File: config.mk
export PLATFORM = ihp-sg13g2
export DESIGN_NAME = axi_lite_master
export DESIGN_NICKNAME = d
export VERILOG_FILES = /design/src/rtl/axi_lite_master.sv
export SDC_FILE = /design/constraint.sdc
export NUM_CORES = 1
export LEC_CHECK = 0
export BUFFER_PORTS_ARGS = -buffer_cell sg13g2_buf_2
export CAP_MARGIN = 20
export CELL_PAD_IN_SITES_DETAIL_PLACEMENT = 1
export CELL_PAD_IN_SITES_GLOBAL_PLACEMENT = 2
export CORE_ASPECT_RATIO = 1.5
export CORE_MARGIN = 20
export CORE_UTILIZATION = 36
export CTS_BUF_LIST = sg13g2_buf_16
export CTS_CLUSTER_SIZE = 7
export DETAILED_ROUTE_END_ITERATION = 10
export GPL_TIMING_DRIVEN = 0
export PLACE_DENSITY_LB_ADDON = 0.25
export SLEW_MARGIN = 20
export SYNTH_ARGS = -nofsm -noshare
export SYNTH_HDL_FRONTEND = slang
export SYNTH_SLANG_ARGS = --single-unit
File: constraint.sdc
create_clock -name clk -period 7.4 [get_ports clk]
set_input_delay 0.74 -clock clk [delete_from_list [all_inputs] [get_ports clk]]
set_output_delay 0.74 -clock clk [all_outputs]
set_load 0.02 [all_outputs]
File: src/rtl/axi_lite_master.sv
// Single-outstanding AXI4-Lite master: turns level-sensitive write/read commands into one
// AXI4-Lite transaction each, with a per-state handshake timeout and a sticky error flag.
module axi_lite_master #(
  parameter int ADDR_WIDTH = 32,
  parameter int DATA_WIDTH = 32,
  parameter int TIMEOUT    = 1024
) (
  input  logic                    clk,
  input  logic                    reset,
  input  logic                    C_VALID,
  input  logic [ADDR_WIDTH-1:0]   C_ADRR,
  input  logic [DATA_WIDTH-1:0]   C_DATA,
  input  logic [DATA_WIDTH/8-1:0] C_STRB,
  input  logic                    C_VALID_R,
  input  logic [ADDR_WIDTH-1:0]   C_ADRR_R,
  output logic [DATA_WIDTH-1:0]   U_ADRR,
  output logic                    BUSY,
  output logic                    WR_DONE,
  output logic                    RD_DONE,
  output logic                    ERR,
  output logic [ADDR_WIDTH-1:0]   M_AXI_AWADDR,
  output logic                    M_AXI_AWVALID,
  input  logic                    M_AXI_AWREADY,
  output logic [DATA_WIDTH-1:0]   M_AXI_WDATA,
  output logic [DATA_WIDTH/8-1:0] M_AXI_WSTRB,
  output logic                    M_AXI_WVALID,
  input  logic                    M_AXI_WREADY,
  input  logic [1:0]              M_AXI_BRESP,
  input  logic                    M_AXI_BVALID,
  output logic                    M_AXI_BREADY,
  output logic [ADDR_WIDTH-1:0]   M_AXI_ARADDR,
  output logic                    M_AXI_ARVALID,
  input  logic                    M_AXI_ARREADY,
  input  logic [DATA_WIDTH-1:0]   M_AXI_RDATA,
  input  logic [1:0]              M_AXI_RRESP,
  input  logic                    M_AXI_RVALID,
  output logic                    M_AXI_RREADY
);

  localparam int SW    = DATA_WIDTH / 8;
  localparam int CNT_W = (TIMEOUT > 1) ? $clog2(TIMEOUT + 1) : 1;
  localparam logic [CNT_W-1:0] TMO_LAST = CNT_W'(TIMEOUT - 1);
  localparam bit   TMO_EN  = (TIMEOUT != 0);

  localparam logic [2:0] ST_IDLE    = 3'd0;
  localparam logic [2:0] ST_WR_REQ  = 3'd1;
  localparam logic [2:0] ST_WR_RESP = 3'd2;
  localparam logic [2:0] ST_RD_REQ  = 3'd3;
  localparam logic [2:0] ST_RD_RESP = 3'd4;

  logic [2:0]            state_q,   state_d;
  logic [CNT_W-1:0]      tmo_cnt_q, tmo_cnt_d;
  logic                  awvalid_q, awvalid_d;
  logic                  wvalid_q,  wvalid_d;
  logic                  bready_q,  bready_d;
  logic                  arvalid_q, arvalid_d;
  logic                  rready_q,  rready_d;
  logic [ADDR_WIDTH-1:0] awaddr_q,  awaddr_d;
  logic [ADDR_WIDTH-1:0] araddr_q,  araddr_d;
  logic [DATA_WIDTH-1:0] wdata_q,   wdata_d;
  logic [SW-1:0]         wstrb_q,   wstrb_d;
  logic [DATA_WIDTH-1:0] u_adrr_q,  u_adrr_d;
  logic                  wr_done_q, wr_done_d;
  logic                  rd_done_q, rd_done_d;
  logic                  err_q,     err_d;
  logic                  tmo_hit;

  // A handshake in the same cycle as the limit wins over the timeout.
  assign tmo_hit = TMO_EN && (tmo_cnt_q == TMO_LAST);

  always_comb begin
    // NOTE: every next-state signal gets a hold/default value first so no path leaves it unassigned (no latches).
    state_d   = state_q;
    awvalid_d = awvalid_q;
    wvalid_d  = wvalid_q;
    bready_d  = bready_q;
    arvalid_d = arvalid_q;
    rready_d  = rready_q;
    awaddr_d  = awaddr_q;
    araddr_d  = araddr_q;
    wdata_d   = wdata_q;
    wstrb_d   = wstrb_q;
    u_adrr_d  = u_adrr_q;
    err_d     = err_q;
    wr_done_d = 1'b0;
    rd_done_d = 1'b0;

    case (state_q)
      ST_IDLE: begin
        if (C_VALID) begin
          awaddr_d  = C_ADRR;
          wdata_d   = C_DATA;
          wstrb_d   = C_STRB;
          awvalid_d = 1'b1;
          wvalid_d  = 1'b1;
          err_d     = 1'b0;
          state_d   = ST_WR_REQ;
        end else if (C_VALID_R) begin
          araddr_d  = C_ADRR_R;
          arvalid_d = 1'b1;
          err_d     = 1'b0;
          state_d   = ST_RD_REQ;
        end
      end
      ST_WR_REQ: begin
        // AW and W retire independently; B is only accepted once both are gone.
        awvalid_d = awvalid_q & ~M_AXI_AWREADY;
        wvalid_d  = wvalid_q & ~M_AXI_WREADY;
        if (!awvalid_d && !wvalid_d) begin
          bready_d = 1'b1;
          state_d  = ST_WR_RESP;
        end else if (tmo_hit) begin
          awvalid_d = 1'b0;
          wvalid_d  = 1'b0;
          wr_done_d = 1'b1;
          err_d     = 1'b1;
          state_d   = ST_IDLE;
        end
      end
      ST_WR_RESP: begin
        if (M_AXI_BVALID) begin
          bready_d  = 1'b0;
          wr_done_d = 1'b1;
          err_d     = err_q | (M_AXI_BRESP != 2'b00);
          state_d   = ST_IDLE;
        end else if (tmo_hit) begin
          bready_d  = 1'b0;
          wr_done_d = 1'b1;
          err_d     = 1'b1;
          state_d   = ST_IDLE;
        end
      end
      ST_RD_REQ: begin
        if (M_AXI_ARREADY) begin
          arvalid_d = 1'b0;
          rready_d  = 1'b1;
          state_d   = ST_RD_RESP;
        end else if (tmo_hit) begin
          arvalid_d = 1'b0;
          rd_done_d = 1'b1;
          err_d     = 1'b1;
          state_d   = ST_IDLE;
        end
      end
      ST_RD_RESP: begin
        if (M_AXI_RVALID) begin
          u_adrr_d  = M_AXI_RDATA;
          rready_d  = 1'b0;
          rd_done_d = 1'b1;
          err_d     = err_q | (M_AXI_RRESP != 2'b00);
          state_d   = ST_IDLE;
        end else if (tmo_hit) begin
          rready_d  = 1'b0;
          rd_done_d = 1'b1;
          err_d     = 1'b1;
          state_d   = ST_IDLE;
        end
      end
      default: state_d = ST_IDLE;
    endcase

    tmo_cnt_d = tmo_cnt_q;
    if (state_d != state_q)     tmo_cnt_d = '0;
    else if (state_q != ST_IDLE) tmo_cnt_d = tmo_cnt_q + CNT_W'(1);
  end

  always_ff @(posedge clk or posedge reset) begin
    if (reset) begin
      state_q   <= ST_IDLE;
      tmo_cnt_q <= '0;
      awvalid_q <= 1'b0;
      wvalid_q  <= 1'b0;
      bready_q  <= 1'b0;
      arvalid_q <= 1'b0;
      rready_q  <= 1'b0;
      awaddr_q  <= '0;
      araddr_q  <= '0;
      wdata_q   <= '0;
      wstrb_q   <= '0;
      u_adrr_q  <= '0;
      wr_done_q <= 1'b0;
      rd_done_q <= 1'b0;
      err_q     <= 1'b0;
    end else begin
      // NOTE: non-blocking assignments so every register samples the pre-edge values.
      state_q   <= state_d;
      tmo_cnt_q <= tmo_cnt_d;
      awvalid_q <= awvalid_d;
      wvalid_q  <= wvalid_d;
      bready_q  <= bready_d;
      arvalid_q <= arvalid_d;
      rready_q  <= rready_d;
      awaddr_q  <= awaddr_d;
      araddr_q  <= araddr_d;
      wdata_q   <= wdata_d;
      wstrb_q   <= wstrb_d;
      u_adrr_q  <= u_adrr_d;
      wr_done_q <= wr_done_d;
      rd_done_q <= rd_done_d;
      err_q     <= err_d;
    end
  end

  assign BUSY          = (state_q != ST_IDLE);
  assign WR_DONE       = wr_done_q;
  assign RD_DONE       = rd_done_q;
  assign ERR           = err_q;
  assign U_ADRR        = u_adrr_q;
  assign M_AXI_AWADDR  = awaddr_q;
  assign M_AXI_AWVALID = awvalid_q;
  assign M_AXI_WDATA   = wdata_q;
  assign M_AXI_WSTRB   = wstrb_q;
  assign M_AXI_WVALID  = wvalid_q;
  assign M_AXI_BREADY  = bready_q;
  assign M_AXI_ARADDR  = araddr_q;
  assign M_AXI_ARVALID = arvalid_q;
  assign M_AXI_RREADY  = rready_q;

endmodule

==> results.txt, run 1 <==
outcome - finished with violations
failing checks - max-fanout violations
hold_buf cts - 0
period utilisation layout - 27.08%
Hold Path Origin - M_AXI_ARVALID$_DFFE_PP0P_
Non-Filler Instances - 801
top cell type's share of synthesized area - 66.43%
row count - 56
critical path class - reg2out
Port Buffers - 285
post-synth top area cell - dfrbpq_1
power density over the cells - 249.9 mW/mm²
CTS Sinks - 154
total track usage - 8.163%
postcts setup bufs - 0
crit path DAT - 1260 ps
Critical Path Sink Type - primary output
Buf/Inv on CP - 4
final WL - 29.25 mm
CTS tree - done
Critical Path Source - state_q[1]$_DFF_PP0_
first-pass GRT wire length - 42.21 mm
Max Cap Viol - 0
largest net degree at the start of global routing - 17
DRT iter0 DRCs - 139
Final nets - 942
HP Class - reg2reg
Post-Syn Area - 0.01136 mm²
number of fillers in the final layout - 1853
Cell variety after synth - 32
number of synthesized register bits - 154
n_diodes - 0
skew final - 8.223 ps
Syn Nets - 563
DR vias/cell - 5.645
overall power - 4.126 mW
CTS Buf Count - 49
final worst slack - 5396 ps
post-DP HPWL - 23.68 mm
share of cells above drive strength 1 - 45.82%
Post-DP Area - 0.01425 mm²
Synth Instances - 418
RD Place Congestion - 0.6213
DIE WIDTH - 185.0 µm
core box area - 0.03058 mm²
Leak - 965.9 nW
max-fanout violation count - 1
detailed-router iteration count before antenna repair - 4
die area - 0.04765 mm²
sequential cell area - 0.007544 mm²
P&R area growth vs syn - 45.37%
crit path launch type - flop
Worst VDD drop - 2.178 mV
antenna-violating nets left - 0
via count - 4522
number of remaining DRC errors - 0
YS warnings - 1
mean routed wirelength per cell - 36.51 µm
htree depth - 5
grt ovf - 0
relative slew slack - 86.46%
setup TNS - 0 ps
max-slew violation count - 0
Req. time, crit path - 6660 ps
Area contributors post-synth - dfrbpq_1, mux2_1, buf_4, xor2_1, nand2_1
crit path max fanout - 8
Slowest cell on crit path - nor3_2
register area share after synthesis - 66.43%
average size of a mapped cell - 27.17 µm²
fmax - 499.0 MHz
Hold Slack - 296.6 ps
RSZ-0062 raised after global routing - false
top_reg_cell synth - dfrbpq_1
Vert. Die Dim - 257.5 µm
worst slack at placement - 5500 ps
tap cells - 0
CP Cell Sequence - buf_16 -> buf_1 -> nor3_2 -> inv_1 -> buf_2
Worst-Skew Late Latency - 290 ps
multi-input logic area - 0.003456 mm²
initial cell density of the core - 37.13%
vias in the first global route - 5202
Least-Margin Pin Slew - 339.5 ps
Final Cell Area - 0.01651 mm²
Final Hold Vio Count - 0
r2r startpoint - state_q[1]$_DFF_PP0_
clk root buf - buf_16
Final min period - 2004 ps
Largest stage delay, worst path - 280 ps
io pins - 286
final core occ - 53.98%
setup violators final - 0
initial antenna violation count - 0
crit-path leading delay family - buffers and inverters
clock buffer depth - 3
post_cts resized - 0
Placed Cells - 746
clock transition at the registers of the reported paths - 20 ps
[metal layers]
layer	share of wire, %	GRT usage [%]	routed length (µm)
Metal5	0	0	0
Metal4	0.30	0	87
Metal3	49	13.84	14270
Metal2	51	19.36	14890
[state kept, by name, summed over array words and instances (netlist names)]
register       flops
M_AXI_ARVALID      1
M_AXI_BREADY       1
U_ADRR            32
ERR                1
state_q            3
M_AXI_AWADDR      32
M_AXI_WDATA       32
M_AXI_RREADY       1
tmo_cnt_q         11
WR_DONE            1
RD_DONE            1
M_AXI_WSTRB        4
M_AXI_ARADDR      32
M_AXI_AWVALID      1
M_AXI_WVALID       1
[cells by family (layout without fill, tap and decap cells)]
group | Yosys count | in the layout | synth area share, %
AOI/OAI and AO/OA | 20 | 20 | 1.772
xor gates and xnor gates | 11 | 11 | 1.406
buffers and inverters | 29 | 412 | 3.132
DFF | 154 | 154 | 66.43
muxes | 133 | 133 | 21.25
and+or+nand+nor | 71 | 71 | 6.007
[worst paths after layout]
| kind | slack, ps | cells past startpoint | to |
|---|---|---|---|
| hold / removal | 300 | 2 | M_AXI_ARVALID$_DFFE_PP0P_ |
| max in group asynchronous | 5780 | 6 | M_AXI_WDATA[12]$_DFFE_PP0P_ |
| setup / recovery | 5400 | 5 | BUSY |
| min in group asynchronous | 1000 | 4 | M_AXI_ARADDR[2]$_DFFE_PP0P_ |
| hold reg to reg | 300 | 2 | M_AXI_ARVALID$_DFFE_PP0P_ |
| setup reg to reg | 5750 | 9 | tmo_cnt_q[5]$_DFFE_PP0P_ |
[synth_stat cells, drive strengths merged, types with 4 or more instances]
cell type and n:
buf 21, nand2b 5, o21ai 13, nand3 5, mux2 133, and2 4, nor3 6, nor2 16
xor2 9, nand2 18, dfrbpq 154, nand4 4, inv 8
[cell type report]
| class | instances | area share (%) |
|---|---|---|
| Sequential cell | 154 | 45.70 |
| Multi-Input combinational cell | 235 | 20.94 |
| Timing Repair Buffer | 328 | 17.55 |
| Clock buffer | 49 | 13.46 |
| Buffer | 21 | 1.890 |
| Inverter | 8 | 0.2638 |
| Clock inverter | 6 | 0.1978 |
[placed cells by master (no fill, tap or decap), types with 11 or more instances in the layout]
cell type | netlist | layout
buf_2 | 5 | 290
dfrbpq_1 | 154 | 154
mux2_1 | 133 | 133
buf_16 | 1 | 50
buf_1 | 2 | 45
nand2_1 | 17 | 17
inv_1 | 8 | 14
o21ai_1 | 13 | 13
buf_4 | 11 | 11
nor2_2 | 11 | 11
[power by group]
group,total (mW),switching [mW],internal [mW]
Clock,1.30,0.341,0.960
Combinational,1.05,0.538,0.512
Sequential,1.77,0.123,1.65
Total,4.13,1.00,3.12
[tightest hold or removal path: cells and delay by family (launching register included)]
kind,cells,cell delay (ps)
flops,1,170
compound gates,1,50
buf+inv,1,30
(Power assumes the default switching activity.)
==> run 2, diff against run 1 <==
Settings changed: CORE_UTILIZATION 36 to 34.
Clock period 7.4 ns to 2 ns, I/O delays scaled along.
==> run 2 against run 1 <==
The run still ends with max-fanout violations unresolved. Combinational power grew to 3.7 times the previous value. Non-clock buffer count is the same. Flip-flop and latch count is the same. Register-to-register slack lost 5400 ps. First-iteration DRC count grew 2.9%.
==> results.txt, run 2 (synthesized netlist as in run 1, its figures left out) <==
Req. time, crit path - 2150 ps
final WL - 29.23 mm
setup violators final - 0
Final Hold Vio Count - 0
sequential cell area - 0.007544 mm²
power density over the cells - 924.6 mW/mm²
postcts setup bufs - 0
core box area - 0.03262 mm²
initial antenna violation count - 0
htree depth - 5
Critical Path Source - state_q[1]$_DFF_PP0_
Worst-Skew Late Latency - 290 ps
critical path class - reg2reg
FF-to-FF End - tmo_cnt_q[3]$_DFFE_PP0P_
Worst VDD drop - 9.137 mV
DR vias/cell - 5.703
Max Cap Viol - 0
Leak - 1099 nW
clk root buf - buf_16
via count - 4568
Placed Cells - 746
Port Buffers - 285
max-slew violation count - 0
CTS tree - done
crit-path leading delay family - simple AND/OR/NAND/NOR gates
period utilisation layout - 82.99%
r2r startpoint - state_q[1]$_DFF_PP0_
setup TNS - 0 ps
antenna-violating nets left - 0
tap cells - 0
number of fillers in the final layout - 1992
crit path max fanout - 8
most frequent cells in the layout - buf_2, dfrbpq_1, mux2_1
CP Cell Sequence - buf_16 -> buf_1 -> nor3_2 -> or4_1 -> and4_1 -> o21ai_1 -> buf_8 -> buf_1 -> nor2_2
worst setup path endpoint - tmo_cnt_q[3]$_DFFE_PP0P_
Buf/Inv on CP - 4
most common cell after layout, fill and taps aside - buf_2
row count - 58
vias in the first global route - 5282
multi-input logic area - 0.003456 mm²
total track usage - 7.700%
io pins - 286
hold_buf cts - 0
Crit path depth - 9
n_diodes - 0
HP Class - in2reg
DIE WIDTH - 189.2 µm
CTS Sinks - 154
P&R area growth vs syn - 45.39%
number of remaining DRC errors - 0
Largest stage delay, worst path - 300 ps
Final nets - 942
Reg2Reg Setup Slack - 340 ps
RD Place Congestion - 0.6040
Least-Margin Pin Slew - 329.7 ps
skew final - 16.29 ps
post_cts resized - 0
outcome - finished with violations
die area - 0.04992 mm²
detailed-router iteration count before antenna repair - 4
max-fanout violation count - 1
clock buffer depth - 3
largest net degree at the start of global routing - 17
clock transition at the registers of the reported paths - 20 ps
grt ovf - 0
mean routed wirelength per cell - 36.49 µm
Slowest cell on crit path - nor3_2
relative slew slack - 86.85%
reg2reg path depth - 9
Vert. Die Dim - 263.8 µm
Critical Path Sink Type - flop
post-DP HPWL - 23.65 mm
crit path DAT - 1810 ps
final core occ - 50.61%
crit path launch type - flop
RSZ-0062 raised after global routing - false
initial cell density of the core - 34.81%
fmax - 602.5 MHz
CTS Buf Count - 49
share of cells above drive strength 1 - 45.94%
failing checks - max-fanout violations
Non-Filler Instances - 801
CP dominant cell by count - buf_1
DRT iter0 DRCs - 143
first-pass GRT wire length - 42.26 mm
Final min period - 1660 ps
run 2: cell types whose count changed in the layout (fill, tap and decap cells not counted):
cell,change
inv_1,-1
inv_2,+1
run 2: cell type report:
class,instances,area share [%]
flip-flops and latches,154,45.69
multi-input cells,235,20.93
repair buffers,328,17.55
clock buffers,49,13.46
plain buffers,21,1.890
inverters,8,0.2747
clock inverters,6,0.1978
run 2: worst min-delay path by stage:
stage	start	end	slack (ps)	cells after the start
CTS	C_ADRR[7]	M_AXI_AWADDR[7]$_DFFE_PP0P_	80	2
global placement	M_AXI_RREADY$_DFFE_PP0P_	M_AXI_RREADY$_DFFE_PP0P_	280	2
detailed placement	M_AXI_RREADY$_DFFE_PP0P_	M_AXI_RREADY$_DFFE_PP0P_	280	2
floorplan	M_AXI_ARREADY	state_q[2]$_DFF_PP0_	310	2
global route	C_ADRR_R[28]	M_AXI_ARADDR[28]$_DFFE_PP0P_	50	2
finish	C_ADRR_R[31]	M_AXI_ARADDR[31]$_DFFE_PP0P_	110	2
run 2: stage by stage:
| stage | setup slack, ps | total power, mW | hold WS (ps) | cell area, µm² |
|---|---|---|---|---|
| CTS | 334.4 | 15.42 | 81.42 | 16510 |
| detailed placement | 352.2 | 10.53 | 281.9 | 14260 |
| global placement | -309.7 | 10.39 | 282.7 | 13940 |
| finish | 340.2 | 15.27 | 106.1 | 16510 |
| global route | 197.5 | 15.87 | 49.10 | 16510 |
| floorplan | 254.5 | 8.820 | 308.2 | 11360 |
run 2: power breakdown:
part | internal [mW] | switching (mW) | total [mW]
clock network | 3.55 | 1.27 | 4.83
registers | 6.11 | 0.468 | 6.58
logic | 1.89 | 1.97 | 3.86
run 2: worst register-to-register path: cells and delay by family, from the launching register on:
kind,cells,stage delay (ps)
simple gates,4,720
buf+inv,4,520
flops,1,190
compound gates,1,100
run 2: routing by layer:
metal / up-vias / wire (µm) / GRT usage, %
Metal5: - / 0 / 0
Metal4: 0 / 206 / 0
Metal3: 20 / 14180 / 13.08
Metal2: 2180 / 14850 / 18.28
Metal1: 2368 / - / -
==> run 3, diff against run 2 <==
Settings changed: ABC_AREA set to 1, CORE_UTILIZATION 34 to 33.
Clock period 2 ns to 1.55 ns, I/O delays scaled along.
==> run 3 against run 2 <==
The flow still finishes with violations (max-fanout violations). Final area rose by 6.2%. Die area rose by 2.6%. Clock skew increased by 6.0 ps. Critical path type unchanged. Count of clock-buffer cells in the layout unchanged. Synthesized cell count is 4.5% higher. Critical path depth grew 2. Register-to-register slack worse by 240 ps. Via count increased by 8.2%. Flip-flop and latch count unchanged. First-iteration DRC count up 32%. Sequential power up 29%. Synthesized area about the same.
==> results.txt, run 3 <==
cell with the most instances after synthesis - dfrbpq_1
RD Place Congestion - 0.5632
CTS Buf Count - 49
Final Hold Vio Count - 0
Port Buffers - 285
Least-Margin Pin Slew - 249.1 ps
worst slack at placement - -167.5 ps
initial cell density of the core - 33.71%
Cell variety after synth - 29
CP Cell Sequence - buf_8 -> nor2_2 -> inv_2 -> nor2_2 -> nand2_1 -> buf_2 -> buf_8 -> buf_2 -> buf_8 -> buf_2 -> mux2_1
Syn Nets - 582
final WL - 31.94 mm
Post-Syn Area - 0.01137 mm²
Buf/Inv on CP - 7
CTS Sinks - 154
setup violators final - 0
row count - 59
final worst slack - 105.1 ps
P&R area growth vs syn - 54.27%
clk root buf - buf_16
via count - 4941
Post-DP Area - 0.01426 mm²
detailed-router iteration count before antenna repair - 4
Max Cap Viol - 0
Critical Path Sink Type - flop
crit path max fanout - 8
register area share after synthesis - 66.37%
clock buffer depth - 3
antenna-violating nets left - 0
share of cells above drive strength 1 - 44.05%
failing checks - max-fanout violations
Synth Instances - 437
max-fanout violation count - 1
fmax - 692.1 MHz
CTS tree - done
Hold Slack - 62.42 ps
core box area - 0.03372 mm²
final core occ - 52.00%
max-slew violation count - 0
post-DP HPWL - 24.28 mm
YS warnings - 1
average size of a mapped cell - 26.01 µm²
largest net degree at the start of global routing - 17
crit path launch type - flop
Leak - 1114 nW
Worst-Skew Late Latency - 300 ps
crit-path leading delay family - buffers and inverters
number of remaining DRC errors - 0
DRT iter0 DRCs - 189
io pins - 286
crit path DAT - 1600 ps
Largest stage delay, worst path - 180 ps
skew final - 22.31 ps
htree depth - 5
clock transition at the registers of the reported paths - 20 ps
top_reg_cell synth - dfrbpq_1
most frequent cells in the layout - buf_2, dfrbpq_1, mux2_1
RSZ-0062 raised after global routing - false
tap cells - 0
outcome - finished with violations
critical path class - reg2reg
Final Cell Area - 0.01754 mm²
vias in the first global route - 5162
DIE WIDTH - 191.5 µm
mean routed wirelength per cell - 36.17 µm
DR vias/cell - 5.596
grt ovf - 0
Final min period - 1445 ps
overall power - 19.80 mW
Commonest cells post-synth - dfrbpq_1, mux2_1, nand2_1
Worst VDD drop - 8.286 mV
power density over the cells - 1129 mW/mm²
Final nets - 1024
n_diodes - 0
HP Class - in2reg
most common cell after layout, fill and taps aside - buf_2
total track usage - 7.749%
first-pass GRT wire length - 43.05 mm
die area - 0.05120 mm²
Req. time, crit path - 1710 ps
Slowest cell on crit path - dfrbpq_1
number of synthesized register bits - 154
Vert. Die Dim - 267.3 µm
relative slew slack - 90.07%
post-synth top area cell - dfrbpq_1
period utilisation layout - 93.22%
top cell type's share of synthesized area - 66.37%
initial antenna violation count - 0
Area contributors post-synth - dfrbpq_1, mux2_1, nand2_1, nor3_2, nor2_1
## run 3: cell types whose count changed after synthesis, sizes merged, moves of 5 or more
cell / change
inv: +18
nand2: +16
nor2: +11
o21ai: -9
nor3: +8
xor2: -8
a21oi: +6
nand3: +5
## run 3: cell type report
class                           instances  area (µm²)
Buffer                                 18       246.8
Clock buffer                           49        2223
Clock inverter                          6       32.66
Fill cell                            2033       16180
Inverter                               26       163.3
Multi-Input combinational cell        239        3422
Sequential cell                       154        7544
Timing Repair Buffer                  391        3905
## run 3: timing repair
item | 4_1_cts | 5_1_grt
pin swaps | 1 | 3
setup endpoints to repair | 24 | 19
hold buffers | 0 | 59
gates resized for setup | 4 | 3
endpoints found under the hold margin | 0 | 59
setup buffers | 1 | 4
## run 3: final timing paths
| kind | from | to | cells past startpoint | slack, ps |
|---|---|---|---|---|
| hold reg to reg | M_AXI_ARVALID$_DFFE_PP0P_ | M_AXI_ARVALID$_DFFE_PP0P_ | 2 | 290 |
| min in group asynchronous | reset | U_ADRR[24]$_DFFE_PP0P_ | 4 | 420 |
| hold / removal | C_ADRR[14] | M_AXI_AWADDR[14]$_DFFE_PP0P_ | 2 | 60 |
| max in group asynchronous | reset | U_ADRR[16]$_DFFE_PP0P_ | 6 | 600 |
| setup reg to reg | state_q[1]$_DFF_PP0_ | M_AXI_WDATA[2]$_DFFE_PP0P_ | 11 | 110 |
| setup / recovery | state_q[1]$_DFF_PP0_ | M_AXI_WDATA[2]$_DFFE_PP0P_ | 11 | 110 |
## run 3: power by group
part / switching [mW] / total (mW) / internal, mW
combinational: 2.62 / 5.09 / 2.46
clock: 1.64 / 6.23 / 4.58
sequential: 0.623 / 8.49 / 7.87
total: 4.89 / 19.8 / 14.9
## run 3: per-stage QoR
| step | cells | TNS [ps] |
|---|---|---|
| after floorplan | 437 | 0 |
| after global placement | 722 | 0 |
| after detailed placement | 764 | -3118 |
| after CTS | 820 | 0 |
| after global routing | 883 | 0 |
| final | 883 | 0 |
## run 3: cells by family (layout without fill, tap and decap cells)
| family | after synthesis | after routing | synth area share (%) |
|---|---|---|---|
| AOI/OAI and AO/OA | 14 | 14 | 1.228 |
| xor gates and xnor gates | 2 | 2 | 0.2554 |
| buffers and inverters | 44 | 490 | 3.559 |
| DFF | 154 | 154 | 66.37 |
| muxes | 132 | 132 | 21.07 |
| and+or+nand+nor | 91 | 91 | 7.518 |
## run 3: layer usage
metal	vias to the layer above	GRT usage [%]	wire [µm]
Metal5	-	0	0
Metal2	2387	21.21	19120
Metal1	2512	-	-
Metal4	0	0	434
Metal3	42	10.88	12390
